<file path="config.mk">
export PLATFORM = ihp-sg13g2
export DESIGN_NAME = fix_tokenizer
export DESIGN_NICKNAME = d
export VERILOG_FILES = /design/src/rtl/fix_tokenizer.sv
export SDC_FILE = /design/constraint.sdc
export NUM_CORES = 1
export LEC_CHECK = 0
export ABC_CLOCK_PERIOD_IN_PS = 1750
export BUFFER_PORTS_ARGS = -buffer_cell sg13g2_buf_2
export CORE_MARGIN = 20
export CORE_UTILIZATION = 36
export DETAILED_ROUTE_END_ITERATION = 8
export SLEW_MARGIN = 40
export SYNTH_ARGS = -nofsm -noshare
export SYNTH_HDL_FRONTEND = slang
export SYNTH_SLANG_ARGS = --single-unit
</file>
<file path="constraint.sdc">
create_clock -name clk -period 1.75 [get_ports clk]
set_input_delay 0.175 -clock clk [delete_from_list [all_inputs] [get_ports clk]]
set_output_delay 0.175 -clock clk [all_outputs]
set_load 0.02 [all_outputs]
</file>
<file path="src/rtl/fix_tokenizer.sv">
// fix_tokenizer: classifies a raw FIX byte stream into tag / '=' / value / SOH,
// forwards each accepted byte one cycle later with tag/value level strobes,
// computes the FIX CheckSum (tag 10) and flags framing errors.
//
// state  | meaning
// -------+-----------------------------------------------------------------
// IDLE   | between messages; next valid byte starts a new message as a tag
// TAG    | collecting tag digits up to '='
// VALUE  | collecting value bytes up to SOH
// RESYNC | framing error seen; forward bytes silently until the next SOH
module fix_tokenizer #(
    parameter int MAX_TAG_LEN   = 4,
    parameter int MAX_VALUE_LEN = 32
) (
    input  logic       clk,
    input  logic       rst,
    input  logic [7:0] data_i,
    input  logic       valid_i,
    output logic [7:0] data_o,
    output logic       valid_o,
    output logic       start_tag_o,
    output logic       start_value_o,
    output logic [7:0] checksum_o,
    output logic       checksum_valid_o,
    output logic       checksum_ok_o,
    output logic       format_err_o
);

    localparam int TCW = $clog2(MAX_TAG_LEN + 1);
    localparam int VCW = $clog2(MAX_VALUE_LEN + 1);
    localparam logic [TCW-1:0] TAG_MAX = TCW'(MAX_TAG_LEN);
    localparam logic [VCW-1:0] VAL_MAX = VCW'(MAX_VALUE_LEN);
    localparam logic [VCW-1:0] CHK_DIGITS = VCW'(3);
    localparam logic [7:0] SOH = 8'h01;
    localparam logic [7:0] EQ  = 8'h3D;

    typedef enum logic [1:0] {IDLE, TAG, VALUE, RESYNC} state_t;

    state_t          state;
    state_t          cur_state;
    logic [7:0]      sum;
    logic [7:0]      sum_cur;
    logic [7:0]      tag_base;
    logic [TCW-1:0]  tag_cnt;
    logic [TCW-1:0]  tag_cnt_cur;
    logic [VCW-1:0]  val_cnt;
    logic            tag_is10;
    logic            chk_field;
    logic            chk_field_cur;
    logic            chk_digits;
    logic [9:0]      chk_val;
    logic            is_digit;
    logic            is_eq;
    logic            is_soh;

    // Byte classification and the "IDLE behaves as a freshly cleared TAG" view
    always_comb begin
        is_digit      = (data_i >= 8'h30) && (data_i <= 8'h39);
        is_eq         = (data_i == EQ);
        is_soh        = (data_i == SOH);
        cur_state     = (state == IDLE) ? TAG : state;
        sum_cur       = (state == IDLE) ? 8'h00 : sum;
        tag_cnt_cur   = (state == IDLE) ? '0 : tag_cnt;
        chk_field_cur = (state == IDLE) ? 1'b0 : chk_field;
    end

    // Tokenizer FSM with registered outputs; idle cycles leave state untouched
    always_ff @(posedge clk) begin
        if (rst) begin
            state            <= IDLE;
            sum              <= '0;
            tag_base         <= '0;
            tag_cnt          <= '0;
            val_cnt          <= '0;
            tag_is10         <= 1'b0;
            chk_field        <= 1'b0;
            chk_digits       <= 1'b0;
            chk_val          <= '0;
            data_o           <= '0;
            valid_o          <= 1'b0;
            start_tag_o      <= 1'b0;
            start_value_o    <= 1'b0;
            checksum_o       <= '0;
            checksum_valid_o <= 1'b0;
            checksum_ok_o    <= 1'b0;
            format_err_o     <= 1'b0;
        end else begin
            valid_o          <= 1'b0;
            checksum_valid_o <= 1'b0;
            checksum_ok_o    <= 1'b0;
            format_err_o     <= 1'b0;
            if (valid_i) begin
                valid_o   <= 1'b1;
                data_o    <= data_i;
                sum       <= sum_cur + data_i;
                chk_field <= chk_field_cur;
                case (cur_state)
                    TAG: begin
                        if (is_digit && (tag_cnt_cur < TAG_MAX)) begin
                            state         <= TAG;
                            start_tag_o   <= 1'b1;
                            start_value_o <= 1'b0;
                            tag_cnt       <= tag_cnt_cur + 1'b1;
                            if (tag_cnt_cur == '0) begin
                                // snapshot excludes this tag's own bytes
                                tag_base <= sum_cur;
                                tag_is10 <= (data_i == 8'h31);
                            end else begin
                                tag_is10 <= tag_is10 && (tag_cnt_cur == TCW'(1))
                                            && (data_i == 8'h30);
                            end
                        end else if (is_eq && (tag_cnt_cur != '0)) begin
                            state         <= VALUE;
                            start_tag_o   <= 1'b0;
                            start_value_o <= 1'b0;
                            val_cnt       <= '0;
                            chk_val       <= '0;
                            chk_digits    <= 1'b1;
                            if ((tag_cnt_cur == TCW'(2)) && tag_is10) begin
                                chk_field  <= 1'b1;
                                checksum_o <= tag_base;
                            end
                        end else begin
                            state         <= RESYNC;
                            start_tag_o   <= 1'b0;
                            start_value_o <= 1'b0;
                            format_err_o  <= 1'b1;
                        end
                    end
                    VALUE: begin
                        if (is_soh) begin
                            start_tag_o   <= 1'b0;
                            start_value_o <= 1'b0;
                            if (val_cnt != '0) begin
                                if (chk_field) begin
                                    checksum_valid_o <= 1'b1;
                                    checksum_ok_o    <= (val_cnt == CHK_DIGITS) && chk_digits
                                                        && (chk_val == {2'b00, checksum_o});
                                    state            <= IDLE;
                                end else begin
                                    state   <= TAG;
                                    tag_cnt <= '0;
                                end
                            end else begin
                                state        <= RESYNC;
                                format_err_o <= 1'b1;
                            end
                        end else if (val_cnt == VAL_MAX) begin
                            state         <= RESYNC;
                            start_tag_o   <= 1'b0;
                            start_value_o <= 1'b0;
                            format_err_o  <= 1'b1;
                        end else begin
                            start_tag_o   <= 1'b0;
                            start_value_o <= 1'b1;
                            val_cnt       <= val_cnt + 1'b1;
                            if (chk_field) begin
                                chk_val    <= (chk_val * 10'd10) + {6'd0, data_i[3:0]};
                                chk_digits <= chk_digits && is_digit;
                            end
                        end
                    end
                    RESYNC: begin
                        start_tag_o   <= 1'b0;
                        start_value_o <= 1'b0;
                        if (is_soh) begin
                            state <= IDLE;
                        end
                    end
                    default: begin
                        state <= IDLE;
                    end
                endcase
            end
        end
    end

endmodule
</file>
# Yosys cells after proc, flatten, opt, wreduce, memory -nomap -nowiden
# Cells that the tools add are included.
# totals
regBits,62
input_bits,11
wordCells,136
output_inout_bits,22
# classes
multipliers,1
n_addsub,4
n_reduce_logical,30
n_eq_ne,23
order_cmp,3
muxes,52
bitwise,6
# op_table
operator,count
$mux W10,5
$eq A8 B6 Y1 const B,3
$mux W6,4
$mux W1,23
$ne A2 B2 Y1 const B,10
$pmux W10 S2,1
$mux W3,5
$mux W2,6
$pmux W6 S2,1
$reduce_and A6 Y1,2
$add A10 B4 Y10,1
$eq A10 B8 Y1,1
$mul A10 B3 Y9 const B,1
$logic_and A1 B1 Y1,9
$add A8 B8 Y8,1
$eq A8 B1 Y1 const B,1
$ge A8 B6 Y1 const B,1
$le A8 B6 Y1 const B,1
$mux W8,1
$pmux W1 S2,4
$reduce_and A7 Y1,1
$add A6 B1 Y6 const B,1
$eq A6 B2 Y1 const B,1
$eq A6 B6 Y1 const B,1
22 further kinds,34

# Depth between registers and ports, before layout
# Gate-level depths: netlist of the first run.
# logic_depth
depth_word,8
depth_mapped,10
depth_no_buf,8

# Worst setup path before layout of the first run
# Ideal clock, no wire load.
# synth_path
path_type,input-to-reg
startpoint,input data_i[0]
endpoint,register sum[7]
t_arrival_ns,1.533
cell_stages,9
n_path_buf,1
setup_ns,0.124
required_ns,1.626
path_slack_ns,0.093
path_cell_list,buf_16 a21o_2 a221oi_1 o21ai_1 a221oi_1 a221oi_1 nor3_2 mux2_2 or4_1
# synth_between
elab_chain_len,1
# synth_lines
element,line,text
from (decl),17,"input logic [7:0] data_i,"
$add A8 B8 Y8,95,sum <= sum_cur + data_i;
to (signal assigned),95,
to (decl),41,logic [7:0] sum;
# No other way between the ends.
# A chain may end at the register's enable or synchronous reset.

# Worst setup path after layout of the first run
# layout_path
startpoint,register sum[0]
endpoint,register sum[7]
# layout_between
elab_chain_len,2
# layout_lines
element,line,text
$mux W8,62,sum_cur = (state == IDLE) ? 8'h00 : sum;
$add A8 B8 Y8,95,
# No other way between the ends.

==> impl_metrics.json, run 1 <==
{
  "status": "finished with violations",
  "failed_checks": "fanout limit",
  "cts_resized": 0,
  "fin_tns_setup_ns": 0,
  "worstMarginPinSlew_ns": 0.273,
  "yosysTopAreaCell": "dfrbpq_1",
  "routed_wl_um": 14600,
  "wire_per_inst_um": 22.7,
  "synth_seq_area_share_pct": 40.4,
  "ir_drop_uv": 6960,
  "tapCellCount": 0,
  "port-buffer-count": 32,
  "viasPerCell": 5.89,
  "fill_cells": 1260,
  "grt_pass1_vias": 3753,
  "p_per_area_nw_per_um2": 462,
  "period_share_pct": 97.1,
  "cts_tree": "done",
  "drt_iter0_markers": 192,
  "net-switching-power_uw": 716,
  "critPathCaptureType": "flop",
  "start_util_pct": 37.3,
  "grt_antenna_before_repair": 0,
  "synth_cell_types": 36,
  "synthCells": 512,
  "root_buffer": "buf_8",
  "clock_power_share_pct": 45.8,
  "seqPwrFrac_pct": 48.0,
  "insertion_delay_ns": 0.29,
  "path_class": "flop to flop",
  "coreArea_sq_um": 20100,
  "startpoint_type": "flop",
  "hold_buffers": 0,
  "synth.ff_latch_count": 62,
  "die_area_sq_um": 34100,
  "critPathRequiredTime_ns": 1.92,
  "h-tree-depth": 4,
  "p_sw_share_pct": 17.3,
  "finalHoldViolCount": 0,
  "finClkSkew_ns": 0.00731,
  "clk_pin_slew_ns": 0.03,
  "area_growth_pct": 19.2,
  "ioPinCount": 33,
  "path_max_fanout": 3,
  "rows": 37,
  "layout_setup_ws_ns": 0.0500,
  "fmax_mhz": 588,
  "drv_fanout": 1,
  "internal_power_mw": 3.42,
  "finalNonFillerCells": 643,
  "drt_first_pass_iters": 4,
  "cts_max_path_buffers": 2,
  "setup-violations-final": 0,
  "die_width_um": 185,
  "fin_crit_ns": 1.70,
  "dpl.hpwl_um": 11600,
  "clock-sinks": 62,
  "grt_max_degree": 17,
  "max_cap_viol_count": 0,
  "post-route-util_pct": 44.5,
  "post-place-ws_ns": -0.0432,
  "dieHeight_um": 185,
  "grt_pass1_wl_um": 23100,
  "drc": 0,
  "ys_warn_count": 1,
  "p_leak_nw": 737,
  "p_total_mw": 4.14,
  "num_antenna_cells": 0,
  "regToRegSetupSlack_ns": 0.05,
  "min_path_type": "input port to flop",
  "slew_headroom_pct": 89.1,
  "cts_buffers": 17,
  "synthTopCellsByArea": "dfrbpq_1 40%, a21oi_1 6.5%, nand2_1 5.5%",
  "gp_congestion": 0.497,
  "final-max-slew-violation-count": 0,
  "fin_nets": 654,
  "synth.cell_area_sq_um": 7520,
  "drive_gt1_share_pct": 9.33,
  "synth_top_area_share_pct": 40.4,
  "drtAntennaViolNets": 0,
  "grt.total_usage_pct": 5.93,
  "dp_cells": 622,
  "rsz0062_at_grt": "yes",
  "syn_avg_cell_area_sq_um": 14.7,
  "grt_overflow": 0,
  "num_vias": 3790,
  "arrival_ns": 1.87,
  "power_frac_comb_pct": 6.3
}
[cells by family after synthesis]
| family | count (synthesis) | synth area share (%) |
|---|---|---|
| AOI/OAI and AO/OA | 129 | 17.0 |
| buffers and inverters | 67 | 8.69 |
| DFF | 62 | 40.4 |
| muxes | 16 | 3.88 |
| and+or+nand+nor | 204 | 23.6 |
| xor gates and xnor gates | 33 | 6.37 |
| other | 1 | 0.0965 |
[flip-flops by register name, summed over array words and instances, names as in the netlist]
signal and count:
checksum_o 8, checksum_ok_o 1, checksum_valid_o 1, chk_digits 1, chk_field 1, chk_val 10, data_o 8, format_err_o 1
start_tag_o 1, start_value_o 1, state 2, sum 8, tag_base 8, tag_cnt 3, tag_is10 1, val_cnt 6
valid_o 1
[synth_stat cells (all sizes together)]
library cell	count
nand3	20
or3	2
tiehi	1
o21ai	43
mux2	16
nor2b	12
nor4	8
a22oi	15
dfrbpq	62
and2	5
or4	3
nor3	19
inv	20
xor2	14
xnor2	19
and3	4
nand4	5
and4	4
a21oi	54
nand3b	4
or2	5
nand2b	12
a221oi	8
nor2	44
nand2	57
a21o	9
buf	47
[critical path, cell delays in order, from the launching register on]
cell and delay (ns):
dfrbpq_1 0.18, a21o_2 0.16, a221oi_1 0.23, o21ai_1 0.13
a221oi_1 0.15, buf_2 0.13, a221oi_1 0.05, nor3_2 0.16
mux2_2 0.21, or4_1 0.19
[path summary, 6_finish.rpt]
check,cells past startpoint,to,start
max,9,sum[7],sum[0]
min,3,data_o[6],data_i[6]
max reg2reg,9,sum[7],sum[0]
min reg2reg,2,chk_val[9],chk_val[9]
[through the flow]
step	hold WS [ns]	instance area, sq um
floorplan	0.258	7960
global placement	0.274	8190
detailed placement	0.290	8190
CTS	0.0894	8950
global route	0.100	8960
finish	0.112	8960
[cell type report]
class                      instances  area, sq um  share of cell area (%)
sequential                        62         3040                    33.9
tie                               62          450                    5.02
multi-input combinational        382         3820                    42.6
timing repair buffer              98          780                    8.70
clock inverter                     2         10.9                   0.121
inverter                          20          114                    1.28
clock buffer                      17          749                    8.36
[per-layer routing]
layer   up-vias  global-route usage, %  routed length [um]
Metal1     2005                      -                   -
Metal2     1722                   15.2                8100
Metal3       63                   9.17                6190
Metal4        0                      0                 330
Metal5        -                      0                   0
[cells in the final DEF, fill, tap and decap left out, types with 4 or more instances in the layout]
cell type	Yosys	routed
nor4_1	8	8
xor2_1	14	14
nor3_1	18	18
a221oi_1	8	8
and4_1	4	4
nor2_1	43	43
o21ai_1	43	43
nand2_1	57	57
xnor2_1	19	19
or2_1	5	5
dfrbpq_1	62	62
nand3b_1	4	4
and2_1	5	5
nor2b_1	12	12
nand4_1	5	5
a22oi_1	15	15
mux2_1	15	15
buf_2	4	38
inv_1	19	21
and3_1	4	4
nand3_1	20	20
buf_1	31	60
a21oi_1	54	54
nand2b_1	12	12
buf_16	1	16
a21o_1	8	8
tiehi	1	62
[power by group through the flow]
stage	Clock [mW]	Combinational, mW	Sequential [mW]
floorplan	0	0.203	2.00
global placement	0	0.249	2.00
detailed placement	0	0.255	2.00
CTS	1.92	0.256	1.99
global route	1.98	0.289	1.99
finish	1.90	0.260	1.99
[repair_timing]
| item | CTS | global route |
|---|---|---|
| setup buffers | 0 | 2 |
| endpoints found under the setup margin | 0 | 2 |
| endpoints found under the hold margin | 0 | 0 |
No activity file was read; power rests on OpenSTA's default activity.
==> run 2, diff against run 1 <==
--- a/config.mk
+++ b/config.mk
@@ -7,9 +7,10 @@
 export LEC_CHECK = 0
 export ABC_CLOCK_PERIOD_IN_PS = 1750
 export BUFFER_PORTS_ARGS = -buffer_cell sg13g2_buf_2
-export CORE_MARGIN = 20
-export CORE_UTILIZATION = 36
+export CORE_MARGIN = 25
+export CORE_UTILIZATION = 53
 export DETAILED_ROUTE_END_ITERATION = 8
+export PLACE_DENSITY = 0.76
 export SLEW_MARGIN = 40
 export SYNTH_ARGS = -nofsm -noshare
 export SYNTH_HDL_FRONTEND = slang
==> run 2 against run 1 <==
  * Critical path depth did not move
  * The run still ends with fanout limit unresolved
  * Combinational power rose by 2%
  * Utilization rose by 18 points
  * Die area fell by 16%
  * Sequential power barely moved
  * Highest routed layer is now Metal5
  * Largest power group unchanged
  * Sequential share of layout area rose by 1.3 points
  * Via count rose by 1.0%
==> impl_metrics.json, run 2 (same netlist as run 1, synthesis figures left out) <==
{
  "drc": 0,
  "rows": 31,
  "p_per_area_nw_per_um2": 386,
  "largest_register_ffs": 10,
  "area_growth_pct": 14.9,
  "wire_per_inst_um": 22.3,
  "port-buffer-count": 32,
  "fin_nets": 657,
  "finClkSkew_ns": 0.00457,
  "startpoint_type": "flop",
  "drt_iter0_markers": 325,
  "die_width_um": 169,
  "setup-violations-final": 0,
  "dpl.hpwl_um": 11400,
  "cts_max_path_buffers": 2,
  "hold_buffers": 0,
  "status": "finished with violations",
  "regToRegSetupSlack_ns": 0.11,
  "finalHoldViolCount": 0,
  "insertion_delay_ns": 0.33,
  "h-tree-depth": 4,
  "start_util_pct": 54.1,
  "slew_headroom_pct": 87.8,
  "worstPathCellList": "a21o_2 -> a221oi_1 -> buf_2 -> o21ai_1 -> a221oi_1 -> nor2_1 -> nor3_2 -> mux2_2 -> or4_1",
  "final_cell_mix": "62 x tiehi, 62 x buf_1, 61 x dfrbpq_1",
  "num_antenna_cells": 0,
  "internal_power_mw": 2.75,
  "worst_path_largest_cell_delay_ns": 0.24,
  "tapCellCount": 0,
  "fin_tns_setup_ns": 0,
  "drv_fanout": 1,
  "rsz0062_at_grt": "no",
  "gp_congestion": 0.497,
  "ir_drop_uv": 9920,
  "regMostFlops": "chk_val",
  "viasPerCell": 5.93,
  "critPathRequiredTime_ns": 1.96,
  "p_leak_nw": 367,
  "grt_overflow": 0,
  "root_buffer": "buf_4",
  "clk_pin_slew_ns": 0.03,
  "cts_tree": "done",
  "final-max-slew-violation-count": 0,
  "failed_checks": "fanout limit",
  "coreArea_sq_um": 13900,
  "cp-startpoint": "sum[0]",
  "worstMarginPinSlew_ns": 0.307,
  "net-switching-power_uw": 583,
  "cts_buffers": 17,
  "clock-sinks": 62,
  "fmax_mhz": 610,
  "period_share_pct": 93.7,
  "num_vias": 3829,
  "grt_pass1_vias": 3826,
  "path_max_fanout": 4,
  "grt_pass1_wl_um": 23300,
  "grt.total_usage_pct": 7.01,
  "ioPinCount": 33,
  "drt_first_pass_iters": 4,
  "path_class": "flop to flop",
  "max_cap_viol_count": 0,
  "regToRegStartpoint": "sum[0]",
  "dp_cells": 623,
  "finalNonFillerCells": 646,
  "dieHeight_um": 169,
  "crit_top_cell": "a221oi_1",
  "critPathCaptureType": "flop",
  "grt_antenna_before_repair": 0,
  "die_area_sq_um": 28600,
  "drive_gt1_share_pct": 9.75,
  "min_from": "data_i[1]",
  "arrival_ns": 1.85,
  "power_frac_comb_pct": 8.0,
  "grt_max_degree": 17,
  "cp_slowest_cell": "a221oi_1",
  "min_path_type": "input port to flop",
  "drtAntennaViolNets": 0,
  "worst-path-buf-inv": 1,
  "routed_wl_um": 14400,
  "p_sw_share_pct": 17.5,
  "seqPwrFrac_pct": 59.5,
  "cpLargestDelayFamily": "compound AO/OA/AOI/OAI gates",
  "clock_power_share_pct": 32.5,
  "fin_crit_ns": 1.64
}
==> run 2: changes by cell type in the layout (fill, tap and decap cells not counted), sizes merged <==
cell and delta:
buf +3
==> run 2: metrics by stage <==
step / util [%] / cell area (sq um) / power (mW) / hold WS (ns) / setup slack [ns]
2_1_floorplan: - / 7960 / 2.20 / 0.258 / 0.0928
3_3_place_gp: 59.0 / 8190 / 2.25 / 0.273 / 0.0485
3_5_place_dp: 59.0 / 8200 / 2.26 / 0.278 / 0.0151
4_1_cts: 61.9 / 8600 / 3.35 / 0.0621 / 0.0533
5_1_grt: 62.2 / 8640 / 3.46 / 0.0592 / 0.0118
6_report: 62.2 / 8640 / 3.33 / 0.0779 / 0.110
==> run 2: timing repair <==
item                       4_1_cts  5_1_grt
setup buffers                    0        4
gates resized for setup          0        2
setup endpoints to repair        0        1
==> run 2: power by group through the flow <==
| stage | Clock [mW] | Sequential [mW] | Combinational [mW] |
|---|---|---|---|
| 6_report | 1.08 | 1.98 | 0.265 |
| 5_1_grt | 1.18 | 1.98 | 0.298 |
| 4_1_cts | 1.12 | 1.98 | 0.257 |
| 3_5_place_dp | 0 | 2.00 | 0.256 |
| 3_3_place_gp | 0 | 2.00 | 0.249 |
| 2_1_floorplan | 0 | 2.00 | 0.203 |
==> run 2: path summary, 6_finish.rpt <==
kind                      to  cells past startpoint
setup / recovery      sum[7]                      9
hold / removal     data_o[1]                      3
setup reg to reg      sum[7]                      9
hold reg to reg   chk_val[9]                      2
==> run 2: metal layers <==
layer / vias to the layer above / part of all wire, % / global-route usage, % / wire length [um]
Metal5: - / 0.27 / 0 / 39
Metal4: 6 / 5.4 / 0.252 / 774
Metal3: 136 / 41 / 10.3 / 5910
Metal2: 1664 / 53 / 18.5 / 7680
Metal1: 2023 / - / - / -
==> run 2: final cells by class <==
cell class              count  area, sq um
clock buffers              17          392
inverters                  20          114
flip-flops and latches     62         3040
repair buffers            101          804
multi-input cells         382         3830
tie cells                  62          450
clock inverters             2         10.9
fillers                   742         5250
==> run 2: tightest hold or removal path, stage by stage <==
cell     delay (ns)
buf_2          0.09
nand2_1        0.05
a21oi_1        0.05
==> run 3, diff against run 2 <==
--- a/config.mk
+++ b/config.mk
@@ -7,7 +7,7 @@
 export LEC_CHECK = 0
 export ABC_CLOCK_PERIOD_IN_PS = 1750
 export BUFFER_PORTS_ARGS = -buffer_cell sg13g2_buf_2
-export CORE_MARGIN = 25
+export CORE_MARGIN = 20
 export CORE_UTILIZATION = 53
 export DETAILED_ROUTE_END_ITERATION = 8
 export PLACE_DENSITY = 0.76
==> run 3 against run 2 <==
  * Combinational power shrank 2%
  * Power is essentially flat
  * Critical path depth grew 1
  * Count of clock-buffer cells in the layout is the same
  * Die area shrank 11%
  * Via count shrank 0.13%
  * First-iteration DRC count shrank 15%
  * Highest routed layer is now Metal4
  * The run still ends with fanout limit unresolved
  * Design area is essentially flat
  * Hold slack lost 0.019 ns
  * Utilization grew 2.0 points
  * Sequential power is essentially flat
  * Sequential share of layout area is essentially flat
==> impl_metrics.json, run 3 (same netlist as run 1, synthesis figures left out) <==
{
  "status": "finished with violations",
  "failed_checks": "fanout limit",
  "fin_nets": 654,
  "post-route-util_pct": 64.2,
  "p_leak_nw": 338,
  "min_path_type": "input port to flop",
  "coreArea_sq_um": 13400,
  "fill_cells": 708,
  "period_share_pct": 94.6,
  "tapCellCount": 0,
  "grt_antenna_before_repair": 0,
  "grt.total_usage_pct": 7.70,
  "largest_register_ffs": 10,
  "h-tree-depth": 4,
  "worst_path_largest_cell_delay_ns": 0.22,
  "p_per_area_nw_per_um2": 386,
  "die_area_sq_um": 25300,
  "setup-violations-final": 0,
  "finClkSkew_ns": 0.00456,
  "cpLargestDelayFamily": "simple AND/OR/NAND/NOR gates",
  "ioPinCount": 33,
  "multi_input_area_sq_um": 3830,
  "fin_crit_ns": 1.66,
  "crit_top_cell": "a221oi_1",
  "num_antenna_cells": 0,
  "dpl.hpwl_um": 11200,
  "path_class": "flop to flop",
  "holdWs_ns": 0.0589,
  "p_total_mw": 3.33,
  "drc": 0,
  "worstPathCellList": "buf_1 -> and3_1 -> a221oi_1 -> buf_2 -> o21ai_1 -> a221oi_1 -> nor2_1 -> nor3_2 -> mux2_2 -> or4_1",
  "area_growth_pct": 14.8,
  "rows": 30,
  "clock-sinks": 62,
  "arrival_ns": 1.87,
  "gp_congestion": 0.490,
  "max_cap_viol_count": 0,
  "grt_max_degree": 17,
  "drt_first_pass_iters": 4,
  "dpl_cell_area_sq_um": 8220,
  "finalHoldViolCount": 0,
  "ir_drop_uv": 9010,
  "worst-path-buf-inv": 2,
  "cp_slowest_cell": "a221oi_1",
  "grt_overflow": 0,
  "startpoint_type": "flop",
  "drt_iter0_markers": 277,
  "viasPerCell": 5.95,
  "grt_pass1_wl_um": 22800,
  "num_vias": 3824,
  "critPathRequiredTime_ns": 1.97,
  "grt_pass1_vias": 3665,
  "port-buffer-count": 32,
  "root_buffer": "buf_4",
  "stdcell_area_sq_um": 8630,
  "drtAntennaViolNets": 0,
  "regMostFlops": "chk_val",
  "slew_headroom_pct": 89.8,
  "cts_tree": "done",
  "worstMarginPinSlew_ns": 0.255,
  "wire_per_inst_um": 22.1,
  "routed_wl_um": 14200,
  "seq_area_sq_um": 3040,
  "clk_pin_slew_ns": 0.03,
  "path_max_fanout": 5,
  "final-max-slew-violation-count": 0,
  "drv_fanout": 1,
  "start_util_pct": 55.9,
  "die_width_um": 159,
  "critPathCaptureType": "flop",
  "cts_buffers": 17,
  "dieHeight_um": 159,
  "fin_tns_setup_ns": 0,
  "insertion_delay_ns": 0.34,
  "fmax_mhz": 604,
  "cts_max_path_buffers": 2,
  "final_cell_mix": "62 x dfrbpq_1, 62 x tiehi, 57 x nand2_1, 57 x buf_1, 54 x a21oi_1",
  "drive_gt1_share_pct": 9.95
}
## run 3: changes by cell type in the layout (fill, tap and decap cells not counted), sizes merged
cell and change:
buf -3
## run 3: timing repair
action / in CTS / in global routing
setup buffers: 0 / 1
endpoints found under the setup margin: 0 / 2
gates resized for setup: 0 / 1
hold buffers: 0 / 0
## run 3: cell type report
| class | count | area share [%] |
|---|---|---|
| timing repair buffer | 98 | 9.27 |
| clock buffer | 17 | 4.54 |
| multi-input combinational | 382 | 44.4 |
| inverter | 20 | 1.32 |
| clock inverter | 2 | 0.126 |
| tie | 62 | 5.21 |
| sequential | 62 | 35.2 |
## run 3: final timing paths
check                           startpoint          to  slack (ns)  cells past startpoint
worst min-delay path                   rst     valid_o        0.06                      2
worst max-delay path                sum[0]      sum[7]        0.09                     10
worst max register to register      sum[0]      sum[7]        0.09                     10
worst min register to register  chk_val[9]  chk_val[9]        0.30                      2
## run 3: report_power, final
part / switching (mW) / internal, mW
Sequential: 0.0204 / 1.96
Combinational: 0.167 / 0.0947
Clock: 0.396 / 0.691
Total: 0.583 / 2.75
## run 3: per-layer routing
layer,global-route usage (%),wire length [um],vias to the layer above
Metal1,-,-,2009
Metal2,20.2,7610,1714
Metal3,11.4,5980,101
Metal4,0.374,601,0
Metal5,0,0,-
## run 3: through the flow
step | instances | worst slack [ns]
final | 643 | 0.0942
after global routing | 643 | -0.0222
after CTS | 642 | 0.0737
after detailed placement | 623 | 0.0279
after global placement | 623 | 0.0852
after floorplan | 573 | 0.0928
